`src/rtl/tc_timer.sv`:
```
// tc_timer: memory-mapped timer/counter with one-shot and auto-reload modes.
// Register map (word address):
//   0 CTRL   R/W  bit0 EN, bits[2:1] MODE (1 = auto-reload, others one-shot), bit3 IM
//   1 PRESET R/W
//   2 COUNT  RO
//   3 reads 0, writes ignored
module tc_timer #(
    parameter logic [31:0] PRESET_RST = 32'd0,
    parameter logic [31:0] CTRL_MASK  = 32'h0000_000F
) (
    input  logic        clk,
    input  logic        reset,
    input  logic [1:0]  addr,
    input  logic        we,
    input  logic [31:0] wd,
    output logic [31:0] rd,
    output logic        irq
);

    localparam int unsigned DATA_W = 32;
    localparam int unsigned ADDR_W = 2;
    localparam int unsigned EN_BIT = 0;
    localparam int unsigned IM_BIT = 3;

    localparam logic [ADDR_W-1:0] A_CTRL   = ADDR_W'(0);
    localparam logic [ADDR_W-1:0] A_PRESET = ADDR_W'(1);
    localparam logic [ADDR_W-1:0] A_COUNT  = ADDR_W'(2);

    localparam logic [1:0] MODE_RELOAD = 2'b01;

    typedef enum logic [1:0] {
        ST_IDLE = 2'd0,
        ST_LOAD = 2'd1,
        ST_CNT  = 2'd2,
        ST_INT  = 2'd3
    } state_e;

    state_e              state_q, state_d;
    logic [DATA_W-1:0]   ctrl_q, ctrl_d;
    logic [DATA_W-1:0]   preset_q, preset_d;
    logic [DATA_W-1:0]   count_q, count_d;
    logic                flag_q, flag_d;

    logic                en;
    logic                im;
    logic                mode_reload;
    logic                ctrl_wr;
    logic                preset_wr;

    // Field decode of the registered control word
    always_comb begin
        en          = ctrl_q[EN_BIT];
        im          = ctrl_q[IM_BIT];
        mode_reload = (ctrl_q[2:1] == MODE_RELOAD);
        ctrl_wr     = we && (addr == A_CTRL);
        preset_wr   = we && (addr == A_PRESET);
    end

    // Next-state: FSM first, then bus writes so software always wins a collision
    always_comb begin
        state_d  = state_q;
        ctrl_d   = ctrl_q;
        preset_d = preset_q;
        count_d  = count_q;
        flag_d   = flag_q;

        case (state_q)
            ST_IDLE: begin
                if (en) begin
                    state_d = ST_LOAD;
                end
            end
            ST_LOAD: begin
                if (en) begin
                    count_d = preset_q;
                    state_d = ST_CNT;
                end else begin
                    state_d = ST_IDLE;
                end
            end
            ST_CNT: begin
                if (!en) begin
                    state_d = ST_IDLE;
                end else if (count_q > DATA_W'(1)) begin
                    count_d = count_q - DATA_W'(1);
                end else begin
                    // Covers PRESET = 0 as well: clamp at zero, never wrap
                    count_d = '0;
                    state_d = ST_INT;
                end
            end
            ST_INT: begin
                if (mode_reload) begin
                    state_d = en ? ST_LOAD : ST_IDLE;
                end else begin
                    flag_d         = 1'b1;
                    ctrl_d[EN_BIT] = 1'b0;
                    state_d        = ST_IDLE;
                end
            end
            default: begin
                state_d = ST_IDLE;
            end
        endcase

        if (preset_wr) begin
            preset_d = wd;
        end
        if (ctrl_wr) begin
            ctrl_d = wd & CTRL_MASK;
            flag_d = 1'b0;
        end
    end

    // State and register bank, synchronous reset
    always_ff @(posedge clk) begin
        if (reset) begin
            state_q  <= ST_IDLE;
            ctrl_q   <= '0;
            preset_q <= PRESET_RST;
            count_q  <= '0;
            flag_q   <= 1'b0;
        end else begin
            state_q  <= state_d;
            ctrl_q   <= ctrl_d;
            preset_q <= preset_d;
            count_q  <= count_d;
            flag_q   <= flag_d;
        end
    end

    // Read mux, combinational from addr
    always_comb begin
        case (addr)
            A_CTRL:   rd = ctrl_q;
            A_PRESET: rd = preset_q;
            A_COUNT:  rd = count_q;
            default:  rd = '0;
        endcase
    end

    // Interrupt: held flag in one-shot, single INT-cycle pulse in auto-reload
    always_comb begin
        irq = im & (mode_reload ? (state_q == ST_INT) : flag_q);
    end

endmodule

```
`config.mk`:
```
export PLATFORM = asap7
export DESIGN_NAME = tc_timer
export DESIGN_NICKNAME = d
export VERILOG_FILES = /design/src/rtl/tc_timer.sv
export SDC_FILE = /design/constraint.sdc
export NUM_CORES = 1
export LEC_CHECK = 0
export BUFFER_PORTS_ARGS = -buffer_cell BUFx4_ASAP7_75t_R
export CORE_ASPECT_RATIO = 1.5
export CORE_MARGIN = 1.5
export CORE_UTILIZATION = 50
export CORNER = TC
export CTS_BUF_LIST = BUFx4_ASAP7_75t_R BUFx8_ASAP7_75t_R
export CTS_CLUSTER_SIZE = 20
export DETAILED_ROUTE_END_ITERATION = 10
export MAX_ROUTING_LAYER = M5
export PLACE_DENSITY = 0.8
export SETUP_SLACK_MARGIN = 2.0
export SLEW_MARGIN = 5
export SYNTH_ARGS = -nofsm -noshare
export SYNTH_HDL_FRONTEND = slang
export SYNTH_SLANG_ARGS = --single-unit
```
`constraint.sdc`:
```
# times in ps, capacitances in fF
create_clock -name clk -period 262 [get_ports clk]
set_clock_uncertainty 10 [all_clocks]
set_input_delay 26.2 -clock clk [delete_from_list [all_inputs] [get_ports clk]]
set_output_delay 26.2 -clock clk [all_outputs]
set_load 3 [all_outputs]
```
==> results of run 1 <==
==> layer usage <==
layer / up-vias / share of wire / GRT usage
M7: - / 0 / -
M3: 328 / 0.55 / 0.214
M5: 0 / 0.047 / 0.0331
M1: 2113 / - / -
M6: 0 / 0 / -
M4: 62 / 0.082 / 0.0202
M2: 2973 / 0.32 / 0.187
==> per-stage QoR <==
step / worst slack [ps] / setup TNS (ps)
floorplan: -32.0 / -609
global placement: -24.1 / -367
detailed placement: -29.5 / -475
CTS: -27.8 / -553
global route: -32.8 / -820
finish: -28.1 / -661
==> worst max-delay path, stage by stage, from the launching register on <==
cell	delay (ps)
DFFHQNx1_ASAP7_75t_R	60
AND4x2_ASAP7_75t_R	45
AND4x1_ASAP7_75t_R	39
AOI21x1_ASAP7_75t_R	28
BUFx2_ASAP7_75t_R	37
AO221x1_ASAP7_75t_R	31
OA211x2_ASAP7_75t_R	35
==> synthesized netlist by cell type <==
master / count
AO21x1_ASAP7_75t_R: 27
NAND2x1_ASAP7_75t_R: 43
AOI21x1_ASAP7_75t_R: 16
XOR2x2_ASAP7_75t_R: 2
AND3x1_ASAP7_75t_R: 13
AND5x2_ASAP7_75t_R: 1
AO22x2_ASAP7_75t_R: 1
XNOR2x2_ASAP7_75t_R: 6
AND5x1_ASAP7_75t_R: 6
BUFx2_ASAP7_75t_R: 30
BUFx3_ASAP7_75t_R: 12
OA21x2_ASAP7_75t_R: 21
AND4x2_ASAP7_75t_R: 1
AND2x4_ASAP7_75t_R: 3
OR3x1_ASAP7_75t_R: 4
AO22x1_ASAP7_75t_R: 5
AO221x1_ASAP7_75t_R: 9
OAI22x1_ASAP7_75t_R: 32
AOI211x1_ASAP7_75t_R: 2
OA211x2_ASAP7_75t_R: 43
AND4x1_ASAP7_75t_R: 27
INVx2_ASAP7_75t_R: 1
NOR2x1_ASAP7_75t_R: 12
OAI21x1_ASAP7_75t_R: 4
AND2x2_ASAP7_75t_R: 25
INVx1_ASAP7_75t_R: 44
DFFHQNx1_ASAP7_75t_R: 71
OR4x1_ASAP7_75t_R: 2
AO32x1_ASAP7_75t_R: 16
OR2x2_ASAP7_75t_R: 6
BUFx6f_ASAP7_75t_R: 1
BUFx4f_ASAP7_75t_R: 1
==> cells by family after synthesis <==
kind of cell           count (synthesis)  share of synthesized area
XOR/XNOR                               8                     0.0207
AO/OA/AOI/OAI                        176                      0.337
flip-flops                            71                      0.335
buffers and inverters                 89                     0.0887
AND/OR/NAND/NOR                      143                      0.219
==> repair_timing <==
item,CTS,global route
gates cloned,3,1
setup endpoints to repair,34,41
setup buffers,14,8
hold buffers,33,0
resized for setup,15,17
pin swaps,20,16
endpoints found under the hold margin,45,0
==> state kept, by name, indices dropped and copies added, names as in the netlist <==
name and count:
count_q 32, ctrl_q 4, flag_q 1, preset_q 32, state_q 2
==> cell type report <==
type,instances,area [sq um]
clock buffer,13,1.47
sequential,71,20.7
fill,615,37.0
timing repair buffer,197,18.7
inverter,45,2.01
tap,98,2.86
clock inverter,3,0.204
multi-input combinational,328,36.3
==> power by group <==
part / switching [W] / internal [W]
logic: 0.0000427 / 0.0000528
clock network: 0.000115 / 0.000104
registers: 0.00000982 / 0.000330
total: 0.000168 / 0.000487
==> path summary, 6_finish.rpt <==
path,from,end,slack [ps],cells after the start
worst min-delay path,reset,count_q[17]$_SDFFE_PP0P_,2,3
worst max-delay path,count_q[13]$_SDFFE_PP0P_,count_q[6]$_SDFFE_PP0P_,-28,6
worst max register to register,count_q[13]$_SDFFE_PP0P_,count_q[6]$_SDFFE_PP0P_,-28,6
worst min register to register,flag_q$_SDFFE_PP0P_,flag_q$_SDFFE_PP0P_,51,1
==> flow_summary.html, run 1 <==
<table>
<tr><th>Metric</th><th>Value</th></tr>
<tr><th colspan="2">Global routing</th></tr>
<tr><td>First-pass GRT wire length</td><td>2.50 mm</td></tr>
<tr><td>Grt total ovfl</td><td>0</td></tr>
<tr><td>Number of global-route vias before repair</td><td>5231</td></tr>
<tr><td>All-Layer GR Usage</td><td>0.123</td></tr>
<tr><td>Largest net degree at the start of global routing</td><td>41</td></tr>
<tr><th colspan="2">Pwr</th></tr>
<tr><td>Final Total Pwr</td><td>0.000655 W</td></tr>
<tr><td>Power density over cell area</td><td>7960 nW/um^2</td></tr>
<tr><td>Leakage power figure</td><td>98.5 nW</td></tr>
<tr><td>IR Drop Worst-Case VDD</td><td>2.54 mV</td></tr>
<tr><th colspan="2">Critical path</th></tr>
<tr><td>Largest fanout on the critical path</td><td>7</td></tr>
<tr><td>Type of origin of the critical path</td><td>register</td></tr>
<tr><td>Data arrival time of the critical path</td><td>339 ps</td></tr>
<tr><td>Classification of the worst setup path</td><td>reg2reg</td></tr>
<tr><td>Kind of capture point of the worst setup path</td><td>register</td></tr>
<tr><td>Required time at the worst-slack endpoint</td><td>310 ps</td></tr>
<tr><th colspan="2">Synth</th></tr>
<tr><td>Cell type with the largest total area after synthesis</td><td>DFFHQNx1_ASAP7_75t_R</td></tr>
<tr><td>Fraction of the yosys area taken by sequential cells</td><td>0.335</td></tr>
<tr><td>Syn. warnings</td><td>1</td></tr>
<tr><td>Post-synthesis instance area</td><td>61.8 sq um</td></tr>
<tr><td>Post-synthesis net count</td><td>524</td></tr>
<tr><td>Average footprint of a synthesized cell</td><td>0.127 sq um</td></tr>
<tr><td>Total of flip-flops plus latches after synthesis</td><td>71</td></tr>
<tr><td>Synthesized instance count</td><td>487</td></tr>
<tr><td>Area contributors post-synth</td><td>DFFHQNx1_ASAP7_75t_R 33%, OA211x2_ASAP7_75t_R 8.1%, OAI22x1_ASAP7_75t_R 7.5%</td></tr>
<tr><td>Share of Yosys cell area claimed by the top area cell type</td><td>0.335</td></tr>
<tr><td>Number of library cell types mapped by synthesis</td><td>32</td></tr>
<tr><th colspan="2">Clock tree</th></tr>
<tr><td>Worst-path clk slew</td><td>24 ps</td></tr>
<tr><td>Clock tree from TritonCTS</td><td>done</td></tr>
<tr><td>Clock insertion delay at the later pin of the skew report</td><td>64 ps</td></tr>
<tr><td>Longest Clk Path Bufs</td><td>2</td></tr>
<tr><td>Clk sinks</td><td>71</td></tr>
<tr><td>CTS Root Cell</td><td>BUFx4_ASAP7_75t_R</td></tr>
<tr><td>Total clock buffers created by CTS</td><td>9</td></tr>
<tr><td>Number of H-tree levels</td><td>3</td></tr>
<tr><th colspan="2">Drt</th></tr>
<tr><td>Number of DRC markers after the initial detailed-route iteration</td><td>223</td></tr>
<tr><td>Final wirelength</td><td>1.56 mm</td></tr>
<tr><td>Antenna Nets Post-Route</td><td>0</td></tr>
<tr><td>Vias per inst</td><td>7.25</td></tr>
<tr><td>Number of vias in the routed layout</td><td>5476</td></tr>
<tr><td>Iteration count of the initial detailed-routing pass</td><td>4</td></tr>
<tr><td>M2 Wirelength</td><td>503 um</td></tr>
<tr><td>Avg WL per Cell</td><td>2.06 um</td></tr>
<tr><td>Routed length on M3</td><td>854 um</td></tr>
<tr><td>M4 routed WL</td><td>128 um</td></tr>
<tr><td>DRC errors left</td><td>0</td></tr>
<tr><th colspan="2">Cells and area</th></tr>
<tr><td>Ratio of cells with drive above 1 in the final layout</td><td>0.511</td></tr>
<tr><td>Most used cells in the layout excluding fill and tap cells</td><td>80 x BUFx3_ASAP7_75t_R, 72 x BUFx4_ASAP7_75t_R, 71 x DFFHQNx1_ASAP7_75t_R</td></tr>
<tr><td>Synthesis-to-layout area growth</td><td>33.0%</td></tr>
<tr><td>Most common cell after layout, fill and taps aside</td><td>BUFx3_ASAP7_75t_R</td></tr>
<tr><td>Post-route standard cell area excluding fillers</td><td>82.3 sq um</td></tr>
<tr><td>Utilization of the core after routing</td><td>0.689</td></tr>
<tr><td>Count of non-filler cells in the finished layout</td><td>755</td></tr>
<tr><td>N_diodes</td><td>0</td></tr>
<tr><td>Net count, final</td><td>689</td></tr>
<tr><th colspan="2">STA</th></tr>
<tr><td>Period Utilization, post-route</td><td>1.11</td></tr>
<tr><td>Count of endpoints failing hold in the final timing report</td><td>0</td></tr>
<tr><td>Measured slew at the worst slew-check pin</td><td>97.6 ps</td></tr>
<tr><td>Crit path setup slack, layout</td><td>-28.1 ps</td></tr>
<tr><td>Slew Limit Headroom</td><td>0.695</td></tr>
<tr><td>Number of pins exceeding their max-slew limit in the final report</td><td>0</td></tr>
<tr><td>Min Tclk post-route</td><td>290 ps</td></tr>
<tr><td>Fmax</td><td>3450 MHz</td></tr>
<tr><td>Minimum hold slack</td><td>1.52 ps</td></tr>
<tr><td>Unrepaired setup endpoints after global routing</td><td>yes</td></tr>
<tr><td>Final setup fails</td><td>32</td></tr>
<tr><th colspan="2">Hold path</th></tr>
<tr><td>HP Class</td><td>in2reg</td></tr>
<tr><th colspan="2">Floorplanning</th></tr>
<tr><td>Initial standard-cell utilization of the core</td><td>0.518</td></tr>
<tr><td>Floorplan die width</td><td>12.1 um</td></tr>
<tr><td>Standard cell core area</td><td>119 sq um</td></tr>
<tr><td>Boundary Pins</td><td>70</td></tr>
<tr><td>Overall die area</td><td>201 sq um</td></tr>
<tr><td>Height of the die</td><td>16.6 um</td></tr>
<tr><td>Cell row count</td><td>49</td></tr>
<tr><th colspan="2">Placement</th></tr>
<tr><td>Placement-stage cell area</td><td>75.3 sq um</td></tr>
<tr><td>Number of cells in the design after placement</td><td>683</td></tr>
<tr><td>GP Congestion</td><td>0.627</td></tr>
<tr><td>Port Buf Inserts</td><td>69</td></tr>
<tr><td>Detailed placement HPWL</td><td>1.10 mm</td></tr>
<tr><th colspan="2">Status</th></tr>
<tr><td>Status</td><td>finished with violations</td></tr>
<tr><td>Violated checks</td><td>setup timing</td></tr>
<tr><th colspan="2">Flow run</th></tr>
<tr><td>Max Cap Viol</td><td>0</td></tr>
</table>
Note: power is estimated with default switching activity, not from simulation.
==> run 2: changes to the inputs <==
--- a/config.mk
+++ b/config.mk
@@ -13,8 +13,9 @@
 export CTS_BUF_LIST = BUFx4_ASAP7_75t_R BUFx8_ASAP7_75t_R
 export CTS_CLUSTER_SIZE = 20
 export DETAILED_ROUTE_END_ITERATION = 10
+export GPL_ROUTABILITY_DRIVEN = 0
 export MAX_ROUTING_LAYER = M5
-export PLACE_DENSITY = 0.8
+export PLACE_DENSITY = 0.78
 export SETUP_SLACK_MARGIN = 2.0
 export SLEW_MARGIN = 5
 export SYNTH_ARGS = -nofsm -noshare
==> constraint.sdc (replaced) <==
# times in ps, capacitances in fF
create_clock -name clk -period 300 [get_ports clk]
set_clock_uncertainty 10 [all_clocks]
set_input_delay 30 -clock clk [delete_from_list [all_inputs] [get_ports clk]]
set_output_delay 30 -clock clk [all_outputs]
set_load 3 [all_outputs]
==> run 2 against run 1 <==
The run now ends clean. Hold slack improved by 3.8 ps. First-iteration DRC count unchanged. Worst setup slack improved by 31 ps. Combinational power decreased by 18%. Core utilization decreased by 2.5 points. Via count decreased by 4.3%. Sequential share of layout area increased by 0.98 points. Global-route usage decreased by 0.95 points. Clock power decreased by 17%. Critical path depth increased by 1. Critical path type unchanged. Highest routed layer unchanged.
==> flow_summary.html, run 2 (same netlist as run 1, synthesis figures left out) <==
<table>
<tr><th>Metric</th><th>Value</th></tr>
<tr><th colspan="2">STA</th></tr>
<tr><td>Final setup fails</td><td>0</td></tr>
<tr><td>Count of endpoints failing hold in the final timing report</td><td>0</td></tr>
<tr><td>Crit path setup slack, layout</td><td>2.74 ps</td></tr>
<tr><td>Min Tclk post-route</td><td>297 ps</td></tr>
<tr><td>Unrepaired setup endpoints after global routing</td><td>yes</td></tr>
<tr><td>Measured slew at the worst slew-check pin</td><td>82.4 ps</td></tr>
<tr><td>Period Utilization, post-route</td><td>0.991</td></tr>
<tr><td>Number of pins exceeding their max-slew limit in the final report</td><td>0</td></tr>
<tr><td>Fmax</td><td>3360 MHz</td></tr>
<tr><td>Slew Limit Headroom</td><td>0.743</td></tr>
<tr><th colspan="2">Drt</th></tr>
<tr><td>Number of vias in the routed layout</td><td>5241</td></tr>
<tr><td>Antenna Nets Post-Route</td><td>0</td></tr>
<tr><td>Routed length on M3</td><td>774 um</td></tr>
<tr><td>Iteration count of the initial detailed-routing pass</td><td>4</td></tr>
<tr><td>M4 routed WL</td><td>132 um</td></tr>
<tr><td>Final wirelength</td><td>1.46 mm</td></tr>
<tr><td>Avg WL per Cell</td><td>1.99 um</td></tr>
<tr><td>M2 Wirelength</td><td>485 um</td></tr>
<tr><td>Number of DRC markers after the initial detailed-route iteration</td><td>223</td></tr>
<tr><td>Vias per inst</td><td>7.17</td></tr>
<tr><td>DRC errors left</td><td>0</td></tr>
<tr><th colspan="2">Critical path</th></tr>
<tr><td>Critical register-to-register path startpoint</td><td>count_q[19]$_SDFFE_PP0P_</td></tr>
<tr><td>Classification of the worst setup path</td><td>reg2reg</td></tr>
<tr><td>Slowest stage delay, CP</td><td>65 ps</td></tr>
<tr><td>Worst-path cell with the longest stage delay</td><td>DFFHQNx1_ASAP7_75t_R</td></tr>
<tr><td>Kind of capture point of the worst setup path</td><td>register</td></tr>
<tr><td>Cells along the critical path</td><td>AND4x2 &gt; AND4x1 &gt; AOI21x1 &gt; BUFx3 &gt; AO32x1 &gt; AO22x1 &gt; AND2x4</td></tr>
<tr><td>Data arrival time of the critical path</td><td>347 ps</td></tr>
<tr><td>Largest fanout on the critical path</td><td>10</td></tr>
<tr><td>Startpoint of the worst setup timing path</td><td>count_q[19]$_SDFFE_PP0P_</td></tr>
<tr><td>Required time at the worst-slack endpoint</td><td>350 ps</td></tr>
<tr><td>Type of origin of the critical path</td><td>register</td></tr>
<tr><th colspan="2">Global routing</th></tr>
<tr><td>Number of global-route vias before repair</td><td>5014</td></tr>
<tr><td>All-Layer GR Usage</td><td>0.113</td></tr>
<tr><td>Largest net degree at the start of global routing</td><td>41</td></tr>
<tr><td>Grt total ovfl</td><td>0</td></tr>
<tr><td>First-pass GRT wire length</td><td>2.34 mm</td></tr>
<tr><th colspan="2">Pwr</th></tr>
<tr><td>Leakage power figure</td><td>91.6 nW</td></tr>
<tr><td>Reg power frac</td><td>0.532</td></tr>
<tr><td>Power density over cell area</td><td>7050 nW/um^2</td></tr>
<tr><td>Final Total Pwr</td><td>0.000559 W</td></tr>
<tr><td>Share of total power in combinational logic</td><td>0.141</td></tr>
<tr><td>Cell-internal power</td><td>0.000417 W</td></tr>
<tr><td>Clock power frac</td><td>0.326</td></tr>
<tr><td>Switching Share</td><td>0.254</td></tr>
<tr><td>Switching power</td><td>0.000142 W</td></tr>
<tr><td>IR Drop Worst-Case VDD</td><td>2.23 mV</td></tr>
<tr><th colspan="2">Placement</th></tr>
<tr><td>Worst setup slack after placement</td><td>0.113 ps</td></tr>
<tr><td>Number of cells in the design after placement</td><td>663</td></tr>
<tr><td>Port Buf Inserts</td><td>69</td></tr>
<tr><td>Detailed placement HPWL</td><td>1.05 mm</td></tr>
<tr><th colspan="2">Flow run</th></tr>
<tr><td>Max Cap Viol</td><td>0</td></tr>
<tr><th colspan="2">Clock tree</th></tr>
<tr><td>Number of H-tree levels</td><td>3</td></tr>
<tr><td>Longest Clk Path Bufs</td><td>2</td></tr>
<tr><td>Total clock buffers created by CTS</td><td>9</td></tr>
<tr><td>CTS Root Cell</td><td>BUFx4_ASAP7_75t_R</td></tr>
<tr><td>Clock tree from TritonCTS</td><td>done</td></tr>
<tr><td>Clock insertion delay at the later pin of the skew report</td><td>64 ps</td></tr>
<tr><td>Worst-path clk slew</td><td>22 ps</td></tr>
<tr><td>Clk sinks</td><td>71</td></tr>
<tr><th colspan="2">Cells and area</th></tr>
<tr><td>Synthesis-to-layout area growth</td><td>28.2%</td></tr>
<tr><td>Net count, final</td><td>665</td></tr>
<tr><td>Most used cells in the layout excluding fill and tap cells</td><td>78 x BUFx4_ASAP7_75t_R, 70 x DFFHQNx1_ASAP7_75t_R, 60 x BUFx3_ASAP7_75t_R</td></tr>
<tr><td>Ratio of cells with drive above 1 in the final layout</td><td>0.480</td></tr>
<tr><td>Count of non-filler cells in the finished layout</td><td>731</td></tr>
<tr><td>Most common cell after layout, fill and taps aside</td><td>BUFx4_ASAP7_75t_R</td></tr>
<tr><td>Largest regs</td><td>count_q (32), preset_q (32), ctrl_q (4)</td></tr>
<tr><td>N_diodes</td><td>0</td></tr>
<tr><th colspan="2">Hold path</th></tr>
<tr><td>Min-Delay Startpoint</td><td>reset</td></tr>
<tr><td>HP Class</td><td>in2reg</td></tr>
<tr><th colspan="2">Floorplanning</th></tr>
<tr><td>Cell row count</td><td>49</td></tr>
<tr><td>Height of the die</td><td>16.6 um</td></tr>
<tr><td>Boundary Pins</td><td>70</td></tr>
<tr><td>Floorplan die width</td><td>12.1 um</td></tr>
<tr><td>Overall die area</td><td>201 sq um</td></tr>
<tr><td>Standard cell core area</td><td>119 sq um</td></tr>
<tr><td>Initial standard-cell utilization of the core</td><td>0.518</td></tr>
<tr><th colspan="2">Status</th></tr>
<tr><td>Status</td><td>complete, no violations</td></tr>
</table>
-- run 2: cell count changes in the layout (fill, tap and decap cells not counted), sizes merged --
| cell | previous run | this run |
|---|---|---|
| BUF | 210 | 185 |
| INV | 48 | 49 |
-- run 2: final timing paths --
| path | end | slack (ps) | cells after the start |
|---|---|---|---|
| max | count_q[22]$_SDFFE_PP0P_ | 3 | 7 |
| min | count_q[14]$_SDFFE_PP0P_ | 5 | 3 |
| max reg2reg | count_q[22]$_SDFFE_PP0P_ | 3 | 7 |
| min reg2reg | flag_q$_SDFFE_PP0P_ | 49 | 1 |
-- run 2: cell type report --
cell class              instances  area (sq um)
fillers                       634          40.1
flip-flops and latches         71          20.7
repair buffers                173          16.2
inverters                      45          1.98
clock buffers                  12          1.37
clock inverters                 4         0.233
multi-input cells             328          35.8
well taps                      98          2.86
-- run 2: stage by stage --
stage | TNS (ps) | utilization | cell area (sq um) | hold WS (ps)
final | 0 | 0.664 | 79.2 | 5.36
after global routing | -6.71 | 0.664 | 79.2 | 2.36
after CTS | 0 | 0.651 | 77.7 | 3.82
after detailed placement | 0 | 0.616 | 73.5 | 48.8
after global placement | 0 | 0.616 | 73.5 | 48.5
after floorplan | 0 | - | 61.9 | 39.1
-- run 2: worst max-delay path, delay by kind of cell (launching register included) --
family	cells	cell delay (ps)
buf+inv	1	31
flops	1	65
simple gates	3	107
compound gates	3	80
-- run 2: power by group through the flow --
stage / logic [W] / registers (W) / clock network [W]
2_1_floorplan: 0.0000496 / 0.000308 / 0
6_report: 0.0000788 / 0.000297 / 0.000182
4_1_cts: 0.0000790 / 0.000298 / 0.000184
5_1_grt: 0.0000828 / 0.000298 / 0.000192
3_3_place_gp: 0.0000709 / 0.000309 / 0
3_5_place_dp: 0.0000715 / 0.000309 / 0
-- run 2: routing by layer --
| metal | track usage | part of all wire |
|---|---|---|
| M7 | - | 0 |
| M6 | - | 0 |
| M5 | 0.0315 | 0.045 |
| M4 | 0.0245 | 0.091 |
| M3 | 0.191 | 0.53 |
| M2 | 0.173 | 0.33 |
-- run 2: timing repair --
item	CTS	global route
endpoints found under the setup margin	7	16
setup buffers	1	16
hold buffers	33	0
endpoints found under the hold margin	45	0
gates cloned	0	2
gates resized for setup	6	2
pin swaps	0	5
==> run 3: changes to the inputs <==
--- a/config.mk
+++ b/config.mk
@@ -10,7 +10,7 @@
 export CORE_MARGIN = 1.5
 export CORE_UTILIZATION = 50
 export CORNER = TC
-export CTS_BUF_LIST = BUFx4_ASAP7_75t_R BUFx8_ASAP7_75t_R
+export CTS_BUF_LIST = BUFx4_ASAP7_75t_R BUFx8_ASAP7_75t_R BUFx16f_ASAP7_75t_R
 export CTS_CLUSTER_SIZE = 20
 export DETAILED_ROUTE_END_ITERATION = 10
 export GPL_ROUTABILITY_DRIVEN = 0
==> constraint.sdc (replaced) <==
# times in ps, capacitances in fF
create_clock -name clk -period 300 [get_ports clk]
set_clock_uncertainty 10 [all_clocks]
set_input_delay 30 -clock clk [delete_from_list [all_inputs] [get_ports clk]]
set_output_delay 30 -clock clk [all_outputs]
set_load 2 [all_outputs]
==> run 3 against run 2 <==
Worst setup slack lost 0.70 ps. Sequential cell count stayed put. Sequential share of layout area did not move. Design area stayed put. Via count rose by 0.73%. Final cell count unchanged. Register-to-register slack barely moved. Maximum frequency down 0.23%. Clock-buffer cell count is the same. Non-clock buffer count unchanged. Global-route usage is essentially flat. Critical path depth did not move. Critical endpoint unchanged. Largest cell class unchanged.
==> flow_summary.html, run 3 (same netlist as run 1, synthesis figures left out) <==
<table>
<tr><th>Metric</th><th>Value</th></tr>
<tr><th colspan="2">STA</th></tr>
<tr><td>Number of pins exceeding their max-slew limit in the final report</td><td>0</td></tr>
<tr><td>Min Tclk post-route</td><td>298 ps</td></tr>
<tr><td>Crit path setup slack, layout</td><td>2.04 ps</td></tr>
<tr><td>Period Utilization, post-route</td><td>0.993</td></tr>
<tr><td>Count of endpoints failing hold in the final timing report</td><td>0</td></tr>
<tr><td>Fmax</td><td>3360 MHz</td></tr>
<tr><td>Unrepaired setup endpoints after global routing</td><td>yes</td></tr>
<tr><td>Slew Limit Headroom</td><td>0.748</td></tr>
<tr><td>Measured slew at the worst slew-check pin</td><td>80.7 ps</td></tr>
<tr><td>Final setup fails</td><td>0</td></tr>
<tr><th colspan="2">Clock tree</th></tr>
<tr><td>Clock insertion delay at the later pin of the skew report</td><td>64 ps</td></tr>
<tr><td>CTS Root Cell</td><td>BUFx4_ASAP7_75t_R</td></tr>
<tr><td>Clock tree from TritonCTS</td><td>done</td></tr>
<tr><td>Longest Clk Path Bufs</td><td>2</td></tr>
<tr><td>Total clock buffers created by CTS</td><td>9</td></tr>
<tr><td>Number of H-tree levels</td><td>3</td></tr>
<tr><td>Worst-path clk slew</td><td>22 ps</td></tr>
<tr><td>Clk sinks</td><td>71</td></tr>
<tr><th colspan="2">Critical path</th></tr>
<tr><td>Kind of capture point of the worst setup path</td><td>register</td></tr>
<tr><td>Required time at the worst-slack endpoint</td><td>350 ps</td></tr>
<tr><td>Largest fanout on the critical path</td><td>10</td></tr>
<tr><td>Type of origin of the critical path</td><td>register</td></tr>
<tr><td>Classification of the worst setup path</td><td>reg2reg</td></tr>
<tr><td>Data arrival time of the critical path</td><td>348 ps</td></tr>
<tr><th colspan="2">Floorplanning</th></tr>
<tr><td>Height of the die</td><td>16.6 um</td></tr>
<tr><td>Boundary Pins</td><td>70</td></tr>
<tr><td>Initial standard-cell utilization of the core</td><td>0.518</td></tr>
<tr><td>Floorplan die width</td><td>12.1 um</td></tr>
<tr><td>Overall die area</td><td>201 sq um</td></tr>
<tr><td>Cell row count</td><td>49</td></tr>
<tr><td>Standard cell core area</td><td>119 sq um</td></tr>
<tr><th colspan="2">Placement</th></tr>
<tr><td>Number of cells in the design after placement</td><td>663</td></tr>
<tr><td>Worst setup slack after placement</td><td>0.113 ps</td></tr>
<tr><td>Port Buf Inserts</td><td>69</td></tr>
<tr><td>Detailed placement HPWL</td><td>1.05 mm</td></tr>
<tr><th colspan="2">Drt</th></tr>
<tr><td>Avg WL per Cell</td><td>2.00 um</td></tr>
<tr><td>DRC errors left</td><td>0</td></tr>
<tr><td>Number of DRC markers after the initial detailed-route iteration</td><td>224</td></tr>
<tr><td>Final wirelength</td><td>1.46 mm</td></tr>
<tr><td>Number of vias in the routed layout</td><td>5279</td></tr>
<tr><td>Iteration count of the initial detailed-routing pass</td><td>4</td></tr>
<tr><td>Antenna Nets Post-Route</td><td>0</td></tr>
<tr><td>Vias per inst</td><td>7.22</td></tr>
<tr><th colspan="2">Cells and area</th></tr>
<tr><td>Utilization of the core after routing</td><td>0.664</td></tr>
<tr><td>Net count, final</td><td>665</td></tr>
<tr><td>Register Area</td><td>20.7 sq um</td></tr>
<tr><td>Largest regs</td><td>count_q (32), preset_q (32), ctrl_q (4)</td></tr>
<tr><td>Synthesis-to-layout area growth</td><td>28.2%</td></tr>
<tr><td>N_diodes</td><td>0</td></tr>
<tr><td>Area occupied by multi-input gates</td><td>35.8 sq um</td></tr>
<tr><td>Ratio of cells with drive above 1 in the final layout</td><td>0.480</td></tr>
<tr><td>Most used cells in the layout excluding fill and tap cells</td><td>78 x BUFx4_ASAP7_75t_R, 70 x DFFHQNx1_ASAP7_75t_R, 60 x BUFx3_ASAP7_75t_R</td></tr>
<tr><td>Most common cell after layout, fill and taps aside</td><td>BUFx4_ASAP7_75t_R</td></tr>
<tr><td>Fillers</td><td>632</td></tr>
<tr><td>Count of non-filler cells in the finished layout</td><td>731</td></tr>
<tr><th colspan="2">Status</th></tr>
<tr><td>Status</td><td>complete, no violations</td></tr>
<tr><th colspan="2">Flow run</th></tr>
<tr><td>Max Cap Viol</td><td>0</td></tr>
<tr><th colspan="2">Global routing</th></tr>
<tr><td>Largest net degree at the start of global routing</td><td>41</td></tr>
<tr><td>Grt total ovfl</td><td>0</td></tr>
<tr><td>First-pass GRT wire length</td><td>2.34 mm</td></tr>
<tr><td>Number of global-route vias before repair</td><td>5015</td></tr>
<tr><td>All-Layer GR Usage</td><td>0.113</td></tr>
<tr><th colspan="2">Pwr</th></tr>
<tr><td>IR Drop Worst-Case VDD</td><td>2.23 mV</td></tr>
<tr><td>Power density over cell area</td><td>7040 nW/um^2</td></tr>
<tr><td>Leakage power figure</td><td>91.6 nW</td></tr>
<tr><th colspan="2">Hold path</th></tr>
<tr><td>HP Class</td><td>in2reg</td></tr>
</table>
run 3: layout make-up:
type                       count  area share
inverter                      45      0.0250
sequential                    71       0.261
tap                           98      0.0361
clock buffer                  12      0.0173
multi-input combinational    328       0.452
timing repair buffer         173       0.205
clock inverter                 4     0.00294
run 3: routing by layer:
layer  up-vias  routed length, um  global-route usage
M7           -                  0                   -
M6           0                  0                   -
M5           0                 64              0.0319
M4          70                145              0.0245
M3         392                779               0.191
M2        2752                472               0.173
M1        2065                  -                   -
run 3: through the flow:
stage | setup TNS [ps] | power (W) | hold slack, ps | instance area [sq um]
floorplan | 0 | 0.000356 | 39.1 | 61.9
global placement | 0 | 0.000379 | 48.5 | 73.5
detailed placement | 0 | 0.000380 | 48.8 | 73.5
CTS | 0 | 0.000559 | 3.82 | 77.6
global route | -7.68 | 0.000572 | 2.36 | 79.2
finish | 0 | 0.000558 | 5.00 | 79.2
run 3: worst paths after layout:
path | startpoint | endpoint | slack [ps] | cells after the start
setup / recovery | count_q[19]$_SDFFE_PP0P_ | count_q[22]$_SDFFE_PP0P_ | 2 | 7
hold / removal | reset | count_q[14]$_SDFFE_PP0P_ | 5 | 3
setup reg to reg | count_q[19]$_SDFFE_PP0P_ | count_q[22]$_SDFFE_PP0P_ | 2 | 7
hold reg to reg | flag_q$_SDFFE_PP0P_ | flag_q$_SDFFE_PP0P_ | 49 | 1
run 3: timing repair:
action | in CTS | in global routing
setup endpoints to repair | 7 | 16
hold endpoints to repair | 45 | 0
setup buffers | 1 | 16
hold buffers | 33 | 0
pin swaps | 0 | 4
gates cloned | 0 | 2
gates resized for setup | 5 | 3
run 3: report_power, final:
group          internal, W  leakage (nW)  switching [W]
sequential        0.000288          15.7     0.00000899
combinational    0.0000432          74.0      0.0000344
clock            0.0000851          1.88      0.0000976
run 3: worst max-delay path, cell delays in order, from the launching register on:
cell	delay (ps)
DFFHQNx1_ASAP7_75t_R	65
AND4x2_ASAP7_75t_R	48
AND4x1_ASAP7_75t_R	40
AOI21x1_ASAP7_75t_R	22
BUFx3_ASAP7_75t_R	31
AO32x1_ASAP7_75t_R	31
AO22x1_ASAP7_75t_R	27
AND2x4_ASAP7_75t_R	19
